The PDK used here is ASAP7 with modified .lib files: the timing, capacitance and power values were changed, while the .lef, .gds and wire RC files are unchanged. All results below are for the modified .lib, and differ from what the original PDK gives.

$ cat src/rtl/interp_filter.sv
// interp_filter: linear-interpolating upsampler, R = 1..16 outputs per input.
// Ports: clk, reset (sync, active-high), interp_sel, in_valid/in_ready/d in,
//        out_valid/q out (q registered, signed BIT_WIDTH).
module interp_filter #(
    parameter int BIT_WIDTH = 24,
    parameter int RANGE     = BIT_WIDTH - 1
) (
    input  logic               clk,
    input  logic               reset,
    input  logic [2:0]         interp_sel,
    input  logic               in_valid,
    output logic               in_ready,
    input  logic signed [RANGE:0] d,
    output logic               out_valid,
    output logic signed [RANGE:0] q
);

    localparam logic [1:0] EMPTY  = 2'd0;
    localparam logic [1:0] RUN    = 2'd1;
    localparam logic [1:0] STARVE = 2'd2;

    logic signed [RANGE:0]       prev;
    logic signed [RANGE:0]       curr;
    logic [3:0]                  phase;
    logic [2:0]                  k_lat;
    logic [1:0]                  state;

    logic [3:0]                  last_phase;
    logic                        seg_end;
    logic                        accept;
    logic [2:0]                  k_sel;
    logic signed [BIT_WIDTH:0]   diff;
    logic signed [BIT_WIDTH+4:0] prod;
    logic signed [BIT_WIDTH+4:0] scaled;
    logic signed [RANGE:0]       interp;

    assign last_phase = 4'((5'd1 << k_lat) - 5'd1);
    assign seg_end    = (phase == last_phase);
    assign in_ready   = !reset && ((state != RUN) || seg_end);
    assign accept     = in_valid && in_ready;

    assign k_sel = interp_sel[2] ? 3'd4 : {1'b0, interp_sel[1:0]};

    // One extra bit keeps curr-prev exact; the product grows by the 4-bit phase.
    assign diff   = $signed({curr[RANGE], curr}) - $signed({prev[RANGE], prev});
    assign prod   = $signed({{4{diff[BIT_WIDTH]}}, diff})
                  * $signed({{(BIT_WIDTH + 1){1'b0}}, phase});
    assign scaled = prod >>> k_lat;
    // Result lies between prev and curr, so truncation cannot wrap.
    assign interp = prev + $signed(scaled[RANGE:0]);

    always_ff @(posedge clk) begin
        if (reset) begin
            prev      <= '0;
            curr      <= '0;
            phase     <= '0;
            k_lat     <= '0;
            state     <= EMPTY;
            q         <= '0;
            out_valid <= 1'b0;
        end else begin
            out_valid <= 1'b0;
            if (state == RUN) begin
                q         <= interp;
                out_valid <= 1'b1;
                phase     <= phase + 4'd1;
                if (seg_end && !accept) begin
                    state <= STARVE;
                    phase <= phase;
                end
            end
            // Load after the RUN update so a phase R-1 accept stays gapless.
            if (accept) begin
                prev  <= curr;
                curr  <= d;
                phase <= '0;
                k_lat <= k_sel;
                state <= RUN;
            end
        end
    end

endmodule

$ cat config.mk
export PLATFORM = asap7
export DESIGN_NAME = interp_filter
export DESIGN_NICKNAME = d
export VERILOG_FILES = /design/src/rtl/interp_filter.sv
export SDC_FILE = /design/constraint.sdc
export NUM_CORES = 1
export LEC_CHECK = 0
export ABC_AREA = 1
export BC_NLDM_LIB_FILES = /design/modified/asap7sc7p5t_AO_RVT_FF_nldm_211120.lib /design/modified/asap7sc7p5t_INVBUF_RVT_FF_nldm_220122.lib /design/modified/asap7sc7p5t_OA_RVT_FF_nldm_211120.lib /design/modified/asap7sc7p5t_SIMPLE_RVT_FF_nldm_211120.lib /design/modified/asap7sc7p5t_SEQ_RVT_FF_nldm_220123.lib
export BUFFER_PORTS_ARGS = -buffer_cell BUFx3_ASAP7_75t_R
export CAP_MARGIN = 0
export CORE_UTILIZATION = 45
export CORNER = BC
export CTS_CLUSTER_DIAMETER = 50
export DETAILED_ROUTE_END_ITERATION = 12
export HOLD_SLACK_MARGIN = 15.0
export PLACE_DENSITY_LB_ADDON = 0.05
export SETUP_SLACK_MARGIN = 50.0
export SYNTH_ARGS = -nofsm -noshare
export SYNTH_HDL_FRONTEND = slang
export SYNTH_SLANG_ARGS = --single-unit
export TNS_END_PERCENT = 10
$ cat constraint.sdc
# times in ps, capacitances in fF
create_clock -name clk -period 655 [get_ports clk]
set_input_delay 65.5 -clock clk [delete_from_list [all_inputs] [get_ports clk]]
set_output_delay 65.5 -clock clk [all_outputs]
set_load 5 [all_outputs]
$ cat asap7_excerpts/config.mk
# From asap7/config.mk (excerpt)
# A value set with ?= is a default, which the design's own settings replace.
export DONT_USE_CELLS          = *x1p*_ASAP7* *xp*_ASAP7*
export DONT_USE_CELLS          += SDF* ICG*
export IO_PLACER_H             ?= M4
export IO_PLACER_V             ?= M5
export MIN_ROUTING_LAYER       ?= M2
export MIN_CLK_ROUTING_LAYER   ?= M4
export MAX_ROUTING_LAYER       ?= M7
$ cat asap7_excerpts/tech.lef
# From asap7/lef/asap7_tech_1x_201209.lef (excerpt)
LAYER M2
  TYPE ROUTING ;
  DIRECTION HORIZONTAL ;
  WIDTH 0.018 ;
  PITCH 0.045 0.036 ;
END M2
LAYER M3
  TYPE ROUTING ;
  DIRECTION VERTICAL ;
  PITCH 0.036 ;
  WIDTH 0.018 ;
END M3
LAYER M4
  TYPE ROUTING ;
  DIRECTION HORIZONTAL ;
  PITCH 0.048 ;
  WIDTH 0.024 ;
END M4
LAYER M5
  TYPE ROUTING ;
  DIRECTION VERTICAL ;
  PITCH 0.048 ;
  WIDTH 0.024 ;
END M5
LAYER M6
  TYPE ROUTING ;
  DIRECTION HORIZONTAL ;
  PITCH 0.064 ;
  WIDTH 0.032 ;
END M6
LAYER M7
  TYPE ROUTING ;
  DIRECTION VERTICAL ;
  PITCH 0.064 ;
  WIDTH 0.032 ;
  TYPE ROUTING ;
  DIRECTION VERTICAL ;
END M7
# From asap7/lef/asap7sc7p5t_28_R_1x_220121a.lef (excerpt)
SITE asap7sc7p5t
  CLASS CORE ;
  SIZE 0.054 BY 0.270 ;
END asap7sc7p5t
$ cat asap7_excerpts/setRC.tcl
# From asap7/setRC.tcl (excerpt)
# kohm/um and fF/um, for estimates until the routed wires are extracted.
set_layer_rc -layer M2 -resistance 4.62311E-02 -capacitance 1.84542E-01
set_layer_rc -layer M3 -resistance 3.63251E-02 -capacitance 1.53955E-01
set_layer_rc -layer M4 -resistance 2.03083E-02 -capacitance 1.89434E-01
set_layer_rc -layer M5 -resistance 1.93005E-02 -capacitance 1.71593E-01
set_layer_rc -layer M6 -resistance 1.18619E-02 -capacitance 1.76146E-01
set_layer_rc -layer M7 -resistance 1.25311E-02 -capacitance 1.47030E-01
set_wire_rc -signal -resistance 3.23151E-02 -capacitance 1.73323E-01
set_wire_rc -clock -resistance 5.13971E-02 -capacitance 1.44549E-01
$ cat asap7_excerpts/modified/cells.lib
/* Modified .lib (not the original ASAP7 values) */
/* Excerpt of the modified library that the flow read. Cells: for some kinds of gate, the type with
   the most instances after synthesis (run 1). It also covers part of the worst setup path after
   synthesis (run 1). Delay tables are given for some arcs of that path, cut to the rows and columns
   near its slews and loads. Of an arc's conditions, only those that set its delay on the path are
   kept. Further tables are examples, with their first few index points only. Units and nominal
   conditions, the same in each file, are given once. Other cells, attributes and tables are
   omitted. */
/* /design/modified/asap7sc7p5t_AO_RVT_FF_nldm_211120.lib (modified) */
library (asap7sc7p5t_AO_RVT_FF_nldm_211120) {
  delay_model : table_lookup;
  capacitive_load_unit (1,ff);
  leakage_power_unit : "1pW";
  time_unit : "1ps";
  voltage_unit : "1V";
  nom_voltage : 0.77;
  lu_table_template (delay_template_7x7_x1) {
    variable_1 : input_net_transition;
    variable_2 : total_output_net_capacitance;
  }
  cell (AO21x1_ASAP7_75t_R) {
    area : 0.08748;
    leakage_power () {
      value : 96.7778;
    }
    pin (Y) {
      direction : output;
      function : "(A1 * A2) + (B)";
      timing () {
        related_pin : "A1";
        timing_sense : positive_unate;
        timing_type : combinational;
        cell_fall (delay_template_7x7_x1) {
          index_1 ("5, 10");
          index_2 ("0.72, 1.44, 2.88, 5.76");
          values ( \
            "11.6908, 13.4817, 16.5838, 22.2613", \
            "12.9147, 14.7045, 17.8106, 23.4922" \
          );
        }
      }
    }
    pin (A1) {
      direction : input;
      capacitance : 0.607608;
    }
    pin (A2) {
      direction : input;
      capacitance : 0.62149;
    }
    pin (B) {
      direction : input;
      capacitance : 0.621774;
    }
  }
}
/* /design/modified/asap7sc7p5t_INVBUF_RVT_FF_nldm_220122.lib (modified) */
library (asap7sc7p5t_INVBUF_RVT_FF_nldm_211120) {
  lu_table_template (delay_template_7x7_x1) {
    variable_1 : input_net_transition;
    variable_2 : total_output_net_capacitance;
  }
  cell (BUFx2_ASAP7_75t_R) {
    area : 0.0729;
    leakage_power () {
      value : 122.64;
    }
    pin (Y) {
      direction : output;
      function : "A";
      timing () {
        related_pin : "A";
        timing_sense : positive_unate;
        timing_type : combinational;
        cell_rise (delay_template_7x7_x1) {
          index_1 ("5, 10, 20");
          index_2 ("1.44, 2.88, 5.76");
          values ( \
            "11.0364, 13.0254, 16.5523", \
            "12.3625, 14.3464, 17.8755", \
            "14.7126, 16.6842, 20.2043" \
          );
        }
      }
    }
    pin (A) {
      direction : input;
      capacitance : 0.444322;
    }
  }
  cell (INVx1_ASAP7_75t_R) {
    area : 0.04374;
    leakage_power () {
      value : 29.3546;
    }
    pin (Y) {
      direction : output;
      function : "!A";
      timing () {
        related_pin : "A";
        timing_sense : negative_unate;
        timing_type : combinational;
        cell_rise (delay_template_7x7_x1) {
          index_1 ("10, 20, 40");
          index_2 ("1.44, 2.88, 5.76");
          values ( \
            "11.3164, 16.2388, 26.0423", \
            "14.9054, 20.7358, 30.5445", \
            "19.8482, 27.6585, 39.4851" \
          );
        }
      }
    }
    pin (A) {
      direction : input;
      capacitance : 0.656367;
    }
  }
}
/* /design/modified/asap7sc7p5t_OA_RVT_FF_nldm_211120.lib (modified) */
library (asap7sc7p5t_OA_RVT_FF_nldm_211120) {
  lu_table_template (delay_template_7x7_x1) {
    variable_1 : input_net_transition;
    variable_2 : total_output_net_capacitance;
  }
  cell (OA21x2_ASAP7_75t_R) {
    area : 0.10206;
    leakage_power () {
      value : 94.7144;
    }
    pin (Y) {
      direction : output;
      function : "(A1 * B) + (A2 * B)";
    }
    pin (A1) {
      direction : input;
      capacitance : 0.476135;
    }
    pin (A2) {
      direction : input;
      capacitance : 0.499337;
    }
    pin (B) {
      direction : input;
      capacitance : 0.489967;
    }
  }
  cell (OA22x2_ASAP7_75t_R) {
    area : 0.1458;
    pin (Y) {
      direction : output;
      function : "(A1 * B1) + (A1 * B2) + (A2 * B1) + (A2 * B2)";
      timing () {
        related_pin : "B1";
        timing_sense : positive_unate;
        timing_type : combinational;
        when : "(A1 * A2 * !B2)";
        cell_fall (delay_template_7x7_x1) {
          index_1 ("5, 10");
          index_2 ("1.44, 2.88");
          values ( \
            "20.202, 22.8915", \
            "21.4239, 24.1163" \
          );
        }
      }
    }
    pin (A1) {
      direction : input;
      capacitance : 0.470327;
    }
    pin (A2) {
      direction : input;
      capacitance : 0.500185;
    }
    pin (B1) {
      direction : input;
      capacitance : 0.433666;
    }
    pin (B2) {
      direction : input;
      capacitance : 0.476019;
    }
  }
}
/* /design/modified/asap7sc7p5t_SIMPLE_RVT_FF_nldm_211120.lib (modified) */
library (asap7sc7p5t_SIMPLE_RVT_FF_nldm_250407) {
  lu_table_template (delay_template_7x7) {
    variable_1 : input_net_transition;
    variable_2 : total_output_net_capacitance;
  }
  power_lut_template (power_template_7x7) {
    variable_1 : input_transition_time;
    variable_2 : total_output_net_capacitance;
  }
  cell (AND2x2_ASAP7_75t_R) {
    area : 0.08748;
    cell_leakage_power : 78.595;
    leakage_power () {
      value : 78.595;
    }
    pin (Y) {
      direction : output;
      function : "(A * B)";
      timing () {
        related_pin : "A";
        timing_sense : positive_unate;
        timing_type : combinational;
        cell_rise (delay_template_7x7) {
          index_1 ("5, 10");
          index_2 ("1.44, 2.88");
          values ( \
            "15.8326, 18.5436", \
            "16.8894, 19.5978" \
          );
        }
      }
    }
    pin (A) {
      direction : input;
      capacitance : 0.435456;
    }
    pin (B) {
      direction : input;
      capacitance : 0.444298;
    }
  }
  cell (FAx1_ASAP7_75t_R) {
    area : 0.20412;
    cell_leakage_power : 142.521;
    leakage_power () {
      value : 142.521;
    }
    pin (CON) {
      direction : output;
      function : "(!A * !B) + (!A * !CI) + (!B * !CI)";
      timing () {
        related_pin : "A";
        timing_sense : negative_unate;
        timing_type : combinational;
        when : "(!B * CI)";
        cell_fall (delay_template_7x7) {
          index_1 ("20, 40");
          index_2 ("0.72, 1.44, 2.88");
          values ( \
            "15.5468, 18.9707, 25.4163", \
            "18.5031, 22.392, 29.4773" \
          );
        }
      }
      internal_power () {
        related_pin : "CI";
        rise_power (power_template_7x7) {
          index_1 ("5, 10, 20");
          index_2 ("0.72, 1.44");
          values ( \
            "0.6089, 0.613093", \
            "0.599939, 0.606515", \
            "0.58584, 0.595431" \
          );
        }
      }
    }
    pin (SN) {
      direction : output;
      function : "(A * B * !CI) + (A * !B * CI) + (!A * B * CI) + (!A * !B * !CI)";
    }
    pin (A) {
      direction : input;
      capacitance : 1.79809;
    }
    pin (B) {
      direction : input;
      capacitance : 1.97294;
    }
    pin (CI) {
      direction : input;
      capacitance : 1.45314;
    }
  }
  cell (NAND2x1_ASAP7_75t_R) {
    area : 0.08748;
    cell_leakage_power : 83.246;
    leakage_power () {
      value : 83.246;
    }
    pin (Y) {
      direction : output;
      function : "(!A) + (!B)";
      timing () {
        related_pin : "B";
        timing_sense : negative_unate;
        timing_type : combinational;
        cell_rise (delay_template_7x7) {
          index_1 ("10, 20, 40");
          index_2 ("1.44, 2.88");
          values ( \
            "12.1972, 17.0849", \
            "15.7932, 21.2357", \
            "20.8977, 28.0426" \
          );
        }
      }
    }
    pin (A) {
      direction : input;
      capacitance : 0.917133;
    }
    pin (B) {
      direction : input;
      capacitance : 0.918467;
    }
  }
  cell (NOR2x1_ASAP7_75t_R) {
    area : 0.08748;
    cell_leakage_power : 73.3966;
    leakage_power () {
      value : 73.3966;
    }
    pin (Y) {
      direction : output;
      function : "(!A * !B)";
      timing () {
        related_pin : "B";
        timing_sense : negative_unate;
        timing_type : combinational;
        cell_fall (delay_template_7x7) {
          index_1 ("5, 10, 20");
          index_2 ("0.72, 1.44, 2.88");
          values ( \
            "4.32344, 5.69098, 8.29575", \
            "5.32031, 6.80424, 9.4344", \
            "6.60772, 8.56987, 11.7077" \
          );
        }
      }
      internal_power () {
        related_pin : "B";
        rise_power (power_template_7x7) {
          index_1 ("5, 10");
          index_2 ("0.72, 1.44, 2.88");
          values ( \
            "0.448738, 0.459109, 0.467449", \
            "0.437208, 0.445808, 0.457142" \
          );
        }
      }
    }
    pin (A) {
      direction : input;
      capacitance : 0.81708;
    }
    pin (B) {
      direction : input;
      capacitance : 0.828143;
    }
  }
  cell (OR2x2_ASAP7_75t_R) {
    area : 0.08748;
    cell_leakage_power : 128.159;
    leakage_power () {
      value : 128.159;
    }
    pin (Y) {
      direction : output;
      function : "(A) + (B)";
      timing () {
        related_pin : "A";
        timing_sense : positive_unate;
        timing_type : combinational;
        cell_rise (delay_template_7x7) {
          index_1 ("10, 20, 40, 80");
          index_2 ("1.44, 2.88, 5.76");
          values ( \
            "12.2002, 14.0091, 17.2121", \
            "14.4651, 16.274, 19.4685", \
            "17.7472, 19.5918, 22.8297", \
            "22.128, 24.0708, 27.347" \
          );
        }
      }
    }
    pin (A) {
      direction : input;
      capacitance : 0.522448;
    }
    pin (B) {
      direction : input;
      capacitance : 0.520558;
    }
  }
  cell (XOR2x2_ASAP7_75t_R) {
    area : 0.16038;
    cell_leakage_power : 242.889;
    leakage_power () {
      value : 242.889;
    }
    pin (Y) {
      direction : output;
      function : "(A * !B) + (!A * B)";
      timing () {
        related_pin : "A";
        timing_sense : non_unate;
        timing_type : combinational;
        cell_rise (delay_template_7x7) {
          index_1 ("5, 10");
          index_2 ("1.44, 2.88, 5.76");
          values ( \
            "28.6345, 31.8392, 37.2945", \
            "30.4534, 33.6632, 39.1175" \
          );
        }
      }
    }
    pin (A) {
      direction : input;
      capacitance : 0.866369;
    }
    pin (B) {
      direction : input;
      capacitance : 0.941114;
    }
  }
}
/* /design/modified/asap7sc7p5t_SEQ_RVT_FF_nldm_220123.lib (modified) */
library (asap7sc7p5t_SEQ_RVT_FF_nldm_220123) {
  lu_table_template (delay_template_7x7) {
    variable_1 : input_net_transition;
    variable_2 : total_output_net_capacitance;
  }
  power_lut_template (passive_power_template_7x1) {
    variable_1 : input_transition_time;
  }
  cell (DFFHQNx1_ASAP7_75t_R) {
    area : 0.2916;
    leakage_power () {
      value : 143.163;
    }
    pin (QN) {
      direction : output;
      function : "IQN";
      timing () {
        related_pin : "CLK";
        timing_sense : non_unate;
        timing_type : rising_edge;
        cell_fall (delay_template_7x7) {
          index_1 ("5, 10");
          index_2 ("1.44, 2.88, 5.76");
          values ( \
            "49.0309, 56.9447, 69.0829", \
            "51.1244, 59.0402, 71.177" \
          );
        }
      }
    }
    pin (CLK) {
      direction : input;
      capacitance : 0.485469;
      internal_power () {
        when : "(!D * !QN)";
        fall_power (passive_power_template_7x1) {
          index_1 ("5, 10");
          values ( \
            "0.751836, 0.745767" \
          );
        }
      }
    }
    pin (D) {
      direction : input;
      capacitance : 0.577855;
    }
    ff (IQN,IQNN) {
      clocked_on : "CLK";
      next_state : "!D";
    }
  }
}
# results with the modified .lib
# Use of the excerpt's cells after synthesis (run 1)
# synth_cell_usage
cell_type,count,total_area_um2
NOR2x1,436,38.141
INVx1,226,9.885
AO21x1,92,8.048
OA21x2,83,8.471
DFFHQNx1,82,23.911
BUFx2,57,4.155
XOR2x2,56,8.981
FAx1,52,10.614
AND2x2,49,4.287
NAND2x1,47,4.112
OR2x2,12,1.050
OA22x2,5,0.729
other types (25),403,58.451
total,1600,180.836

# Cell delays on the worst setup path before layout (run 1)
# No wires, ideal clock.
# synth_launch
kind,register to register
launch_clk_at_ps,0.0
# synth_arcs
cell_type,pins,edge_in_out,in_slew_ps,fanout,load_cap_fF,cell_delay_ps,t_out_ps
DFFHQNx1,CLK->QN,rise->fall,0.0,2,2.45,52.5,52.5
INVx1,A->Y,fall->rise,30.9,4,3.42,26.5,79.0
FAx1,A->CON,rise->fall,34.8,3,2.01,24.3,103.3
OA211x2,C->Y,fall->fall,37.6,2,1.89,41.8,145.1
NOR2x1,B->Y,fall->rise,13.5,2,1.63,8.1,153.3
NOR2x1,B->Y,rise->fall,10.9,1,0.83,5.7,158.9
NOR2x1,B->Y,fall->rise,7.7,2,1.63,6.9,165.9
NOR2x1,B->Y,rise->fall,9.9,1,0.43,4.7,170.6
OA22x2,B1->Y,fall->fall,6.2,2,1.47,20.5,191.1
AO21x1,A1->Y,fall->fall,9.9,2,1.87,15.6,206.7
AOI21x1,A2->Y,fall->rise,10.3,2,1.63,9.2,215.9
OAI21x1,A2->Y,rise->fall,12.6,2,1.47,9.7,225.6
[... 18 more ...],--,--,--,--,--,--,--
NOR2x1,B->Y,rise->fall,7.4,3,2.62,8.4,562.7
OA21x2,A1->Y,fall->fall,15.0,2,2.04,21.6,584.3
NOR3x1,C->Y,fall->rise,10.3,1,1.08,8.2,592.4
NOR3x1,A->Y,rise->fall,11.1,2,1.90,8.6,601.0
NOR3x1,A->Y,fall->rise,13.9,3,2.94,11.3,612.3
NOR2x1,A->Y,rise->fall,20.7,3,2.49,12.0,624.3
NAND2x1,B->Y,fall->rise,14.3,3,2.17,16.3,640.7
OR2x2,A->Y,rise->rise,23.5,2,1.91,15.6,656.3
OAI21x1,A2->Y,rise->fall,7.4,2,1.90,9.7,666.0
NOR3x1,A->Y,fall->rise,14.2,1,1.01,7.1,673.1
NOR3x1,B->Y,rise->fall,10.4,1,1.67,9.3,682.3
NOR2x2,B->Y,fall->rise,14.8,1,0.58,5.2,687.5
# synth_capture
arrival_ps,687.5
required_time_ps,634.4
setup_slack_ps,-53.1

# results with the modified .lib
==> results of run 1 <==
-- critical path: cells and delay by family (launching register included) --
kind / cells / cell delay (ps)
DFF: 1 / 56
adders and majority gates: 3 / 87
buffers and inverters: 5 / 65
xor gates and xnor gates: 2 / 66
and+or+nand+nor: 23 / 212
AOI/OAI and AO/OA: 12 / 178
-- cells by family (layout without fill, tap and decap cells) --
kind of cell,after synthesis,after routing,synth area share [%]
buf+inv,297,680,8.345
compound gates,305,305,17.93
flops,82,82,13.22
xor+xnor,71,71,6.337
fa+ha+maj,57,57,6.232
simple gates,788,788,47.93
-- per-layer routing --
metal  wire length [um]  up-vias
M4                  167       47
M5                   41        0
M2                 1539     7571
M7                    0        -
M3                 2264      343
M6                    0        0
M1                    -     5743
-- through the flow --
step                instance area, um^2  total power (uW)  util, %  worst slack [ps]
finish                            221.7              1030    56.31            -26.99
global route                      221.7              1068    56.31            -55.36
CTS                               220.7              1029    56.04            -24.49
detailed placement                217.0             888.1    55.11            -36.31
global placement                  217.0             886.0    55.11            -33.85
floorplan                         181.2             677.7        -            -39.96
-- power groups by stage --
| stage | logic (uW) | clock network, uW | registers [uW] |
|---|---|---|---|
| floorplan | 428 | 0 | 249 |
| global placement | 637 | 0 | 249 |
| detailed placement | 639 | 0 | 249 |
| CTS | 648 | 139 | 242 |
| global route | 680 | 144 | 243 |
| finish | 649 | 139 | 242 |
-- final timing paths --
kind,cells past startpoint,to,from
worst max register to register,45,q[23],curr[0]
worst min register to register,1,q[2],q[2]
worst min-delay path,2,curr[2],d[2]
worst max-delay path,45,q[23],curr[0]
-- synthesized netlist by cell type --
cell / n / area [um^2]
AOI211x1: 1 / 0.1750
NAND2x2: 3 / 0.4374
AO31x2: 1 / 0.2333
OAI22x1: 4 / 0.5832
OA22x2: 5 / 0.7290
DFFHQNx1: 82 / 23.91
INVx2: 6 / 0.3499
OR2x2: 12 / 1.050
AO221x1: 8 / 1.166
AND3x1: 14 / 1.225
AOI22x1: 1 / 0.1458
AO21x1: 92 / 8.048
INVx1: 226 / 9.885
FAx1: 52 / 10.61
BUFx3: 5 / 0.4374
NOR2x2: 42 / 6.124
XNOR2x2: 10 / 1.604
NAND3x1: 1 / 0.1604
AO22x1: 3 / 0.3937
AND4x1: 1 / 0.1021
NAND2x1: 47 / 4.112
AND2x2: 49 / 4.287
BUFx5: 1 / 0.1166
XOR2x2: 56 / 8.981
BUFx2: 57 / 4.155
MAJx2: 5 / 0.6561
NOR3x1: 169 / 27.10
NOR3x2: 13 / 3.791
OA211x2: 6 / 0.6998
OAI21x1: 28 / 3.266
AOI21x1: 45 / 5.249
INVx3: 2 / 0.1458
OA21x2: 83 / 8.471
XOR2x1: 5 / 0.8748
NOR2x1: 436 / 38.14
AO32x1: 28 / 3.266
AND2x4: 1 / 0.1458
-- flip-flops by register name, indices dropped and copies added (netlist names) --
register   cells
k_lat          3
state          2
prev          24
phase          4
q             24
curr          24
out_valid      1
-- cell type report --
cell class	instances	share of cell area [%]
Sequential cell	82	10.80
Inverter	234	4.780
Multi-Input combinational cell	1221	64.33
Clock buffer	10	0.5589
Clock inverter	6	0.4932
Tap cell	146	1.920
Timing Repair Buffer	430	17.12
-- cells in the final DEF, fill, tap and decap left out, types with 3 or more instances in the layout --
cell      synthesis  routed
AOI21x1          45      45
NOR2x1          436     430
OAI22x1           4       4
OA21x2           83      83
BUFx4             0       9
BUFx6f            0       6
INVx5             0       3
OAI21x1          28      28
XOR2x2           56      56
AND3x1           14      14
MAJx2             5       5
AND2x2           49      47
NAND2x2           3       6
INVx2             6      19
XOR2x1            5       5
NAND2x1          47      44
NOR2x2           42      48
FAx1             52      52
AO21x1           92      90
OA22x2            5       5
AO221x1           8       8
INVx1           226     212
AO32x1           28      28
XNOR2x2          10      10
INVx3             2       3
OR2x2            12      12
NOR3x2           13      14
AO22x1            3       3
AND2x4            1       3
BUFx3             5     424
DFFHQNx1         82      80
OA211x2           6       6
NOR3x1          169     168
-- repair_timing --
action,in CTS,in global routing
hold buffers,0,0
endpoints found under the setup margin,21,21
gates resized for setup,8,9
setup buffers,13,6
pin swaps,46,15
==> impl_metrics.py, run 1 <==
metrics = {
    "placement": {
        "total_of_buffers_placed_on_input_and_output_ports": 55,
        "gp_congestion": 0.5718,
        "count_of_placed_standard_cells_including_taps": 2094,
        "detailed_place_hpwl_mm": 3.386,
    },
    "synth": {
        "post_synthesis_net_count": 1682,
        "synth_cell_type_count": 37,
        "syn-cell-area_um2": 180.8,
        "seq_area_frac_synth_pct": 13.22,
        "syn_inst": 1600,
        "synth.avg_cell_area_um2": 0.1130,
        "synth-seq-cells": 82,
        "yosysWarnings": 1,
    },
    "power_and_ir_drop": {
        "netSwitchingFraction_pct": 40.28,
        "power_density_nw_per_um2": 4644,
        "leakage_power_figure_uw": 0.2043,
        "clock_power_share_pct": 13.5,
        "power.net_switching_uw": 414.8,
        "internal_power_uw": 614.8,
        "peakVddDrop_mv": 1.918,
        "power.combinational.fraction_pct": 63.0,
        "power.share.sequential_pct": 23.5,
    },
    "timing": {
        "whs_ps": 23.28,
        "timing.max_slew.rel_slack_pct": 46.13,
        "worstMarginPinSlew_ps": 172.4,
        "report.final.setup_viol": 13,
        "fin_skew_ps": 4.604,
        "min_tclk_post_route_ps": 682.0,
        "finalMaxSlewViolations": 0,
        "rsz0062_at_grt": "yes",
        "achievable-frequency_ghz": 1.466,
        "min_period_over_period_pct": 104.1,
        "final.setup.tns_ps": -242.1,
        "report.final.hold_viol_count": 0,
        "post-route-worst-setup-slack_ps": -26.99,
    },
    "routing": {
        "wl_per_cell_um": 1.884,
        "drtPass1Iterations": 4,
        "routed-via-count": 13700,
        "drt-vias-per-instance": 6.437,
        "wire_length_after_detailed_routing_mm": 4.012,
        "remaining_drc_errors": 0,
        "first_iter_violations": 224,
        "final_antenna_net_count": 0,
    },
    "worst_setup_path": {
        "criticalPathCategory": "reg -> reg",
        "cp.arrival_ps": 715,
        "cp_slowest_cell": "DFFHQNx1",
        "critPathMostFrequentCell": "NOR2x1",
        "critical_path.endpoint_type": "register",
        "startpoint_type": "register",
        "cp_max_fo": 4,
        "slowest_delay_ps": 56,
        "timing.reg2reg.setup_slack_ps": -27,
        "worst_ep_required_time_ps": 688,
    },
    "outcome": {
        "status": "complete, but fails checks",
        "failed_checks": "negative setup slack",
    },
    "clocking": {
        "tritoncts": "built",
        "number_of_sinks_handled_by_clock_tree_synthesis": 82,
        "clkSlewWorstSetupHoldPaths_ps": 22,
        "ctsRootBufferMaster": "BUFx4",
        "h-tree-depth": 3,
        "cts_buffers": 9,
        "clk_path_buf_depth": 2,
        "clkLatencyLatePin_ps": 44,
    },
    "floorplan": {
        "row_count": 73,
        "die_height_um": 22.05,
        "ioPinCount": 56,
        "initial_utilization_pct": 45.92,
        "coreArea_um2": 393.8,
        "fp.dieArea_um2": 486.0,
        "die_x_um": 22.05,
    },
    "final_layout": {
        "final_layout_size_suffix_gt1_share_pct": 38.73,
        "instances_no_fill": 2129,
        "fill_count": 2437,
        "num_antenna_cells": 0,
        "final_net_count": 2060,
        "multiInputGateArea_um2": 142.6,
        "sequential_cell_area_um2": 23.94,
        "layout-area-overhead-vs-synth_pct": 22.62,
    },
    "global_route": {
        "globalRoutem3Util_pct": 24.48,
        "maximum_number_of_pins_on_one_net_before_global_route_repair": 42,
        "grt.m2_usage_pct": 22.37,
        "grt_pass1_wl_mm": 6.501,
        "grt_pass1_vias": 13420,
        "grt_util_all_layers_pct": 10.36,
        "top_usage_layer": "M3",
        "total_overflow_reported_by_the_global_router": 0,
        "use_m4_pct": 1.397,
    },
    "min_path": {
        "timing.hold.worst.class": "in -> reg",
    },
    "run": {
        "timing.max_cap.violations": 0,
    },
}
Note: power is estimated with default switching activity, not from simulation.
==> inputs of run 2 (changes only) <==
Settings changed: CELL_PAD_IN_SITES_DETAIL_PLACEMENT from default to 1, CELL_PAD_IN_SITES_GLOBAL_PLACEMENT from default to 2, CORE_UTILIZATION 45 to 37.
# results with the modified .lib
==> impl_metrics.py, run 2 (synthesis gave the netlist of run 1 again) <==
metrics = {
    "global_route": {
        "globalRoutem3Util_pct": 22.69,
        "grt_util_all_layers_pct": 9.591,
        "grt.m2_usage_pct": 20.82,
        "grt_pass1_wl_mm": 7.142,
        "use_m4_pct": 1.360,
        "maximum_number_of_pins_on_one_net_before_global_route_repair": 42,
        "total_overflow_reported_by_the_global_router": 0,
        "grt_pass1_vias": 14340,
        "top_usage_layer": "M3",
    },
    "worst_setup_path": {
        "critPathTopFamily": "simple AND/OR/NAND/NOR gates",
        "worstSetupStartpoint": "curr[0]",
        "critPathMostFrequentCell": "NOR2x1",
        "slowest_delay_ps": 54,
        "cp.arrival_ps": 713,
        "cp_slowest_cell": "DFFHQNx1",
        "startpoint_type": "register",
        "timing.rr.start": "curr[0]",
        "timing.reg2reg.worst_path_depth": 46,
        "critical_path.endpoint_type": "register",
        "worst_ep_required_time_ps": 682,
        "criticalPathCategory": "reg -> reg",
        "timing.reg2reg.setup_slack_ps": -31,
        "timing.critical_path.buf_inv": 4,
        "cp_max_fo": 3,
        "worst_r2r_endpoint": "q[23]",
    },
    "power_and_ir_drop": {
        "power_density_nw_per_um2": 4800,
        "peakVddDrop_mv": 1.999,
        "leakage_power_figure_uw": 0.2109,
    },
    "placement": {
        "gp_congestion": 0.5563,
        "detailedPlace.worstSlack_ps": -44.53,
        "total_of_buffers_placed_on_input_and_output_ports": 55,
        "detailed_place_hpwl_mm": 3.845,
    },
    "timing": {
        "min_tclk_post_route_ps": 685.9,
        "finalMaxSlewViolations": 0,
        "report.final.setup_viol": 15,
        "worstMarginPinSlew_ps": 174.6,
        "fin_skew_ps": 3.417,
        "timing.max_slew.rel_slack_pct": 45.45,
        "min_period_over_period_pct": 104.7,
        "rsz0062_at_grt": "yes",
        "achievable-frequency_ghz": 1.458,
        "report.final.hold_viol_count": 0,
        "post-route-worst-setup-slack_ps": -30.93,
    },
    "routing": {
        "first_iter_violations": 147,
        "wire_length_after_detailed_routing_mm": 4.518,
        "remaining_drc_errors": 0,
        "drt-vias-per-instance": 6.428,
        "final_antenna_net_count": 0,
        "m3RoutedLength_mm": 2.532,
        "routedLengthm2_mm": 1.811,
        "dr_wl_m4_um": 135,
        "drtPass1Iterations": 3,
        "wl_per_cell_um": 2.079,
        "routed-via-count": 13970,
    },
    "floorplan": {
        "die_height_um": 24.11,
        "die_x_um": 24.11,
        "initial_utilization_pct": 37.53,
        "ioPinCount": 56,
        "coreArea_um2": 481.8,
        "row_count": 81,
        "fp.dieArea_um2": 581.1,
    },
    "final_layout": {
        "finalCoreUtilization_pct": 46.92,
        "final_net_count": 2088,
        "layout.cells.most_common": "BUFx3",
        "most-common-layout-cells": "452 x BUFx3, 429 x NOR2x1, 209 x INVx1",
        "num_antenna_cells": 0,
        "biggestRegsByFlops": "curr x24, prev x24, q x24",
        "fill_count": 3461,
        "layout-area-overhead-vs-synth_pct": 25.03,
        "final_layout_size_suffix_gt1_share_pct": 39.83,
    },
    "outcome": {
        "status": "complete, but fails checks",
        "failed_checks": "negative setup slack",
    },
    "run": {
        "timing.max_cap.violations": 0,
    },
    "clocking": {
        "cts_buffers": 9,
        "postCtsHoldBufs": 0,
        "ctsRootBufferMaster": "BUFx8",
        "number_of_sinks_handled_by_clock_tree_synthesis": 82,
        "tritoncts": "built",
        "h-tree-depth": 3,
        "clkLatencyLatePin_ps": 37,
        "clkSlewWorstSetupHoldPaths_ps": 14,
        "clk_path_buf_depth": 2,
    },
    "min_path": {
        "timing.hold.worst.class": "in -> reg",
        "min_to": "curr[3]",
        "min_path_cells": 2,
        "min_from": "d[3]",
    },
}
run 2: changes by cell type in the layout (fill, tap and decap cells not counted), moves of 3 or more:
cell | previous run | this run
BUFx3 | 424 | 452
BUFx4 | 9 | 0
BUFx8 | 0 | 9
CKINVDCx5p33 | 0 | 3
INVx1 | 212 | 209
INVx2 | 19 | 22
INVx5 | 3 | 0
run 2: where the power goes:
part / internal [uW] / switching, uW / total [uW]
sequential: 230 / 13.1 / 243
clock: 101 / 82.7 / 184
combinational: 330 / 328 / 658
run 2: worst max-delay path by stage:
stage                     cells past startpoint    end
after floorplan                              44  q[23]
after global placement                       45  q[20]
after detailed placement                     45  q[20]
after CTS                                    44  q[23]
after global routing                         46  q[23]
final                                        46  q[23]
run 2: layout make-up:
class                      count  area [um^2]  share of cell area (%)
clock buffer                  11        2.216                  0.9802
clock inverter                 5        1.400                  0.6191
inverter                     234        10.64                   4.708
multi-input combinational   1221        142.8                   63.14
sequential                    82        23.94                   10.59
tap                          162        4.724                   2.089
timing repair buffer         458        40.42                   17.88
run 2: layer usage:
metal / vias up / part of all wire, %
M7: - / 0
M5: 0 / 0.89
M3: 283 / 56
M1: 5794 / -
M6: 0 / 0
M2: 7852 / 40
M4: 39 / 3.0
run 2: timing repair:
| action | in CTS | in global routing |
|---|---|---|
| gates cloned | 0 | 0 |
| setup endpoints to repair | 21 | 21 |
| gates resized for setup | 16 | 7 |
| setup buffers | 21 | 10 |
| pin swaps | 49 | 40 |
run 2: stage by stage:
stage	total power (uW)	setup TNS [ps]	area, um^2	hold WS [ps]	instances
after detailed placement	895.3	-475.5	218.8	45.83	2126
final	1085	-265.1	226.1	32.80	2173
after CTS	1089	-282.9	224.9	31.05	2163
after floorplan	677.7	-365.5	181.2	43.63	1600
after global placement	891.7	-407.9	218.8	44.69	2126
after global routing	1129	-833.2	226.1	29.82	2173
run 2: worst reg2reg max path: cells and delay by family, from the launching register on:
family          cells  stage delay, ps
compound gates     11             179
simple gates       26             237
fa+ha+maj           3              87
xor+xnor            2              67
flops               1              54
buf+inv             4              53
==> inputs of run 3 (changes only) <==
Settings changed: RECOVER_POWER from default to 50.
# results with the modified .lib
==> impl_metrics.py, run 3 (synthesis gave the netlist of run 1 again) <==
metrics = {
    "timing": {
        "whs_ps": 32.81,
        "post-route-worst-setup-slack_ps": -30.95,
        "worstMarginPinSlew_ps": 174.6,
        "achievable-frequency_ghz": 1.458,
        "timing.max_slew.rel_slack_pct": 45.44,
        "finalMaxSlewViolations": 0,
        "min_period_over_period_pct": 104.7,
        "rsz0062_at_grt": "yes",
        "min_tclk_post_route_ps": 686.0,
        "report.final.hold_viol_count": 0,
        "report.final.setup_viol": 15,
        "fin_skew_ps": 3.488,
        "final.setup.tns_ps": -269.6,
    },
    "global_route": {
        "grt_pass1_wl_mm": 7.142,
        "total_overflow_reported_by_the_global_router": 0,
        "grt_pass1_vias": 14340,
        "grt_util_all_layers_pct": 9.591,
        "maximum_number_of_pins_on_one_net_before_global_route_repair": 42,
    },
    "power_and_ir_drop": {
        "peakVddDrop_mv": 1.992,
        "power_density_nw_per_um2": 4789,
        "clock_power_share_pct": 17.0,
        "power.combinational.fraction_pct": 60.5,
        "power.net_switching_uw": 423.3,
        "leakage_power_figure_uw": 0.2100,
        "netSwitchingFraction_pct": 39.16,
        "internal_power_uw": 657.3,
        "power.share.sequential_pct": 22.5,
    },
    "routing": {
        "final_antenna_net_count": 0,
        "first_iter_violations": 131,
        "wl_per_cell_um": 2.079,
        "routed-via-count": 13950,
        "drtPass1Iterations": 3,
        "wire_length_after_detailed_routing_mm": 4.518,
        "drt-vias-per-instance": 6.421,
        "remaining_drc_errors": 0,
    },
    "worst_setup_path": {
        "worstSetupStartpoint": "curr[0]",
        "critPathMostFrequentCell": "NOR2x1",
        "cp_slowest_cell": "DFFHQNx1",
        "timing.reg2reg.setup_slack_ps": -31,
        "startpoint_type": "register",
        "cp.arrival_ps": 713,
        "timing.rr.start": "curr[0]",
        "worst_ep_required_time_ps": 682,
        "slowest_delay_ps": 55,
        "cp_max_fo": 3,
        "worst_r2r_endpoint": "q[23]",
        "timing.reg2reg.worst_path_depth": 46,
        "criticalPathCategory": "reg -> reg",
        "critical_path.endpoint_type": "register",
    },
    "clocking": {
        "number_of_sinks_handled_by_clock_tree_synthesis": 82,
        "clkSlewWorstSetupHoldPaths_ps": 14,
        "clk_path_buf_depth": 2,
        "postCtsHoldBufs": 0,
        "ctsRootBufferMaster": "BUFx8",
        "h-tree-depth": 3,
        "cts_buffers": 9,
        "clkLatencyLatePin_ps": 37,
        "tritoncts": "built",
    },
    "final_layout": {
        "final_net_count": 2088,
        "layout-area-overhead-vs-synth_pct": 24.82,
        "final_layout_size_suffix_gt1_share_pct": 39.83,
        "finalCoreUtilization_pct": 46.84,
        "most-common-layout-cells": "429 x NOR2x1, 426 x BUFx3, 209 x INVx1",
        "num_antenna_cells": 0,
        "layout.cells.most_common": "NOR2x1",
        "biggestRegsByFlops": "curr x24, prev x24, q x24",
    },
    "placement": {
        "detailed_place_hpwl_mm": 3.845,
        "gp_congestion": 0.5563,
        "total_of_buffers_placed_on_input_and_output_ports": 55,
    },
    "floorplan": {
        "die_height_um": 24.11,
        "ioPinCount": 56,
        "fp.dieArea_um2": 581.1,
        "initial_utilization_pct": 37.53,
        "die_x_um": 24.11,
        "row_count": 81,
        "coreArea_um2": 481.8,
    },
    "outcome": {
        "failed_checks": "negative setup slack",
        "status": "complete, but fails checks",
    },
    "min_path": {
        "min_from": "d[3]",
        "timing.hold.worst.class": "in -> reg",
        "min_to": "curr[3]",
        "min_path_cells": 2,
    },
    "run": {
        "timing.max_cap.violations": 0,
    },
}
-- run 3: worst max-delay path by stage --
stage             to  slack, ps  cells past startpoint
2_1_floorplan  q[23]        -40                     44
3_3_place_gp   q[20]        -40                     45
3_5_place_dp   q[20]        -45                     45
4_1_cts        q[23]        -29                     44
5_1_grt        q[23]        -66                     46
6_report       q[23]        -31                     46
-- run 3: repair_timing --
item                       4_1_cts  5_1_grt
setup endpoints to repair       21       21
gates resized for setup         16        7
setup buffers                   21       10
gates cloned                     0        0
pin swaps                       49       40
-- run 3: area by class of cell --
| cell class | count | area [um^2] |
|---|---|---|
| repair buffers | 458 | 40.04 |
| inverters | 234 | 10.64 |
| clock inverters | 5 | 1.400 |
| flip-flops and latches | 82 | 23.94 |
| well taps | 162 | 4.724 |
| clock buffers | 11 | 2.216 |
| fillers | 3473 | 256.1 |
| multi-input cells | 1221 | 142.8 |
-- run 3: through the flow --
stage | cell area (um^2) | cells | power, uW | setup WS [ps]
finish | 225.7 | 2173 | 1081 | -30.95
floorplan | 181.2 | 1600 | 677.7 | -39.96
global placement | 218.8 | 2126 | 891.7 | -40.22
CTS | 224.9 | 2163 | 1089 | -29.33
global route | 225.7 | 2173 | 1124 | -66.40
detailed placement | 218.8 | 2126 | 895.3 | -44.53
-- run 3: worst max-delay path, delay by kind of cell, from the launching register on --
family,cells,cell delay (ps)
xor+xnor,2,67
flops,1,55
buf+inv,4,52
compound gates,11,177
fa+ha+maj,3,87
simple gates,26,232
-- run 3: routing by layer --
metal | vias up | GRT usage, % | routed length (um) | share of wire (%)
M7 | - | 0 | 0 | 0
M2 | 7845 | 20.82 | 1812 | 40
M1 | 5794 | - | - | -
M3 | 275 | 22.69 | 2535 | 56
M5 | 0 | 0.8774 | 38 | 0.84
M4 | 39 | 1.360 | 132 | 2.9
M6 | 0 | 0 | 0 | 0
-- run 3: power groups by stage --
| stage | Clock (uW) | Combinational (uW) | Sequential [uW] |
|---|---|---|---|
| 2_1_floorplan | 0 | 428 | 249 |
| 3_3_place_gp | 0 | 643 | 249 |
| 3_5_place_dp | 0 | 646 | 249 |
| 4_1_cts | 187 | 659 | 244 |
| 5_1_grt | 193 | 687 | 244 |
| 6_report | 184 | 654 | 243 |
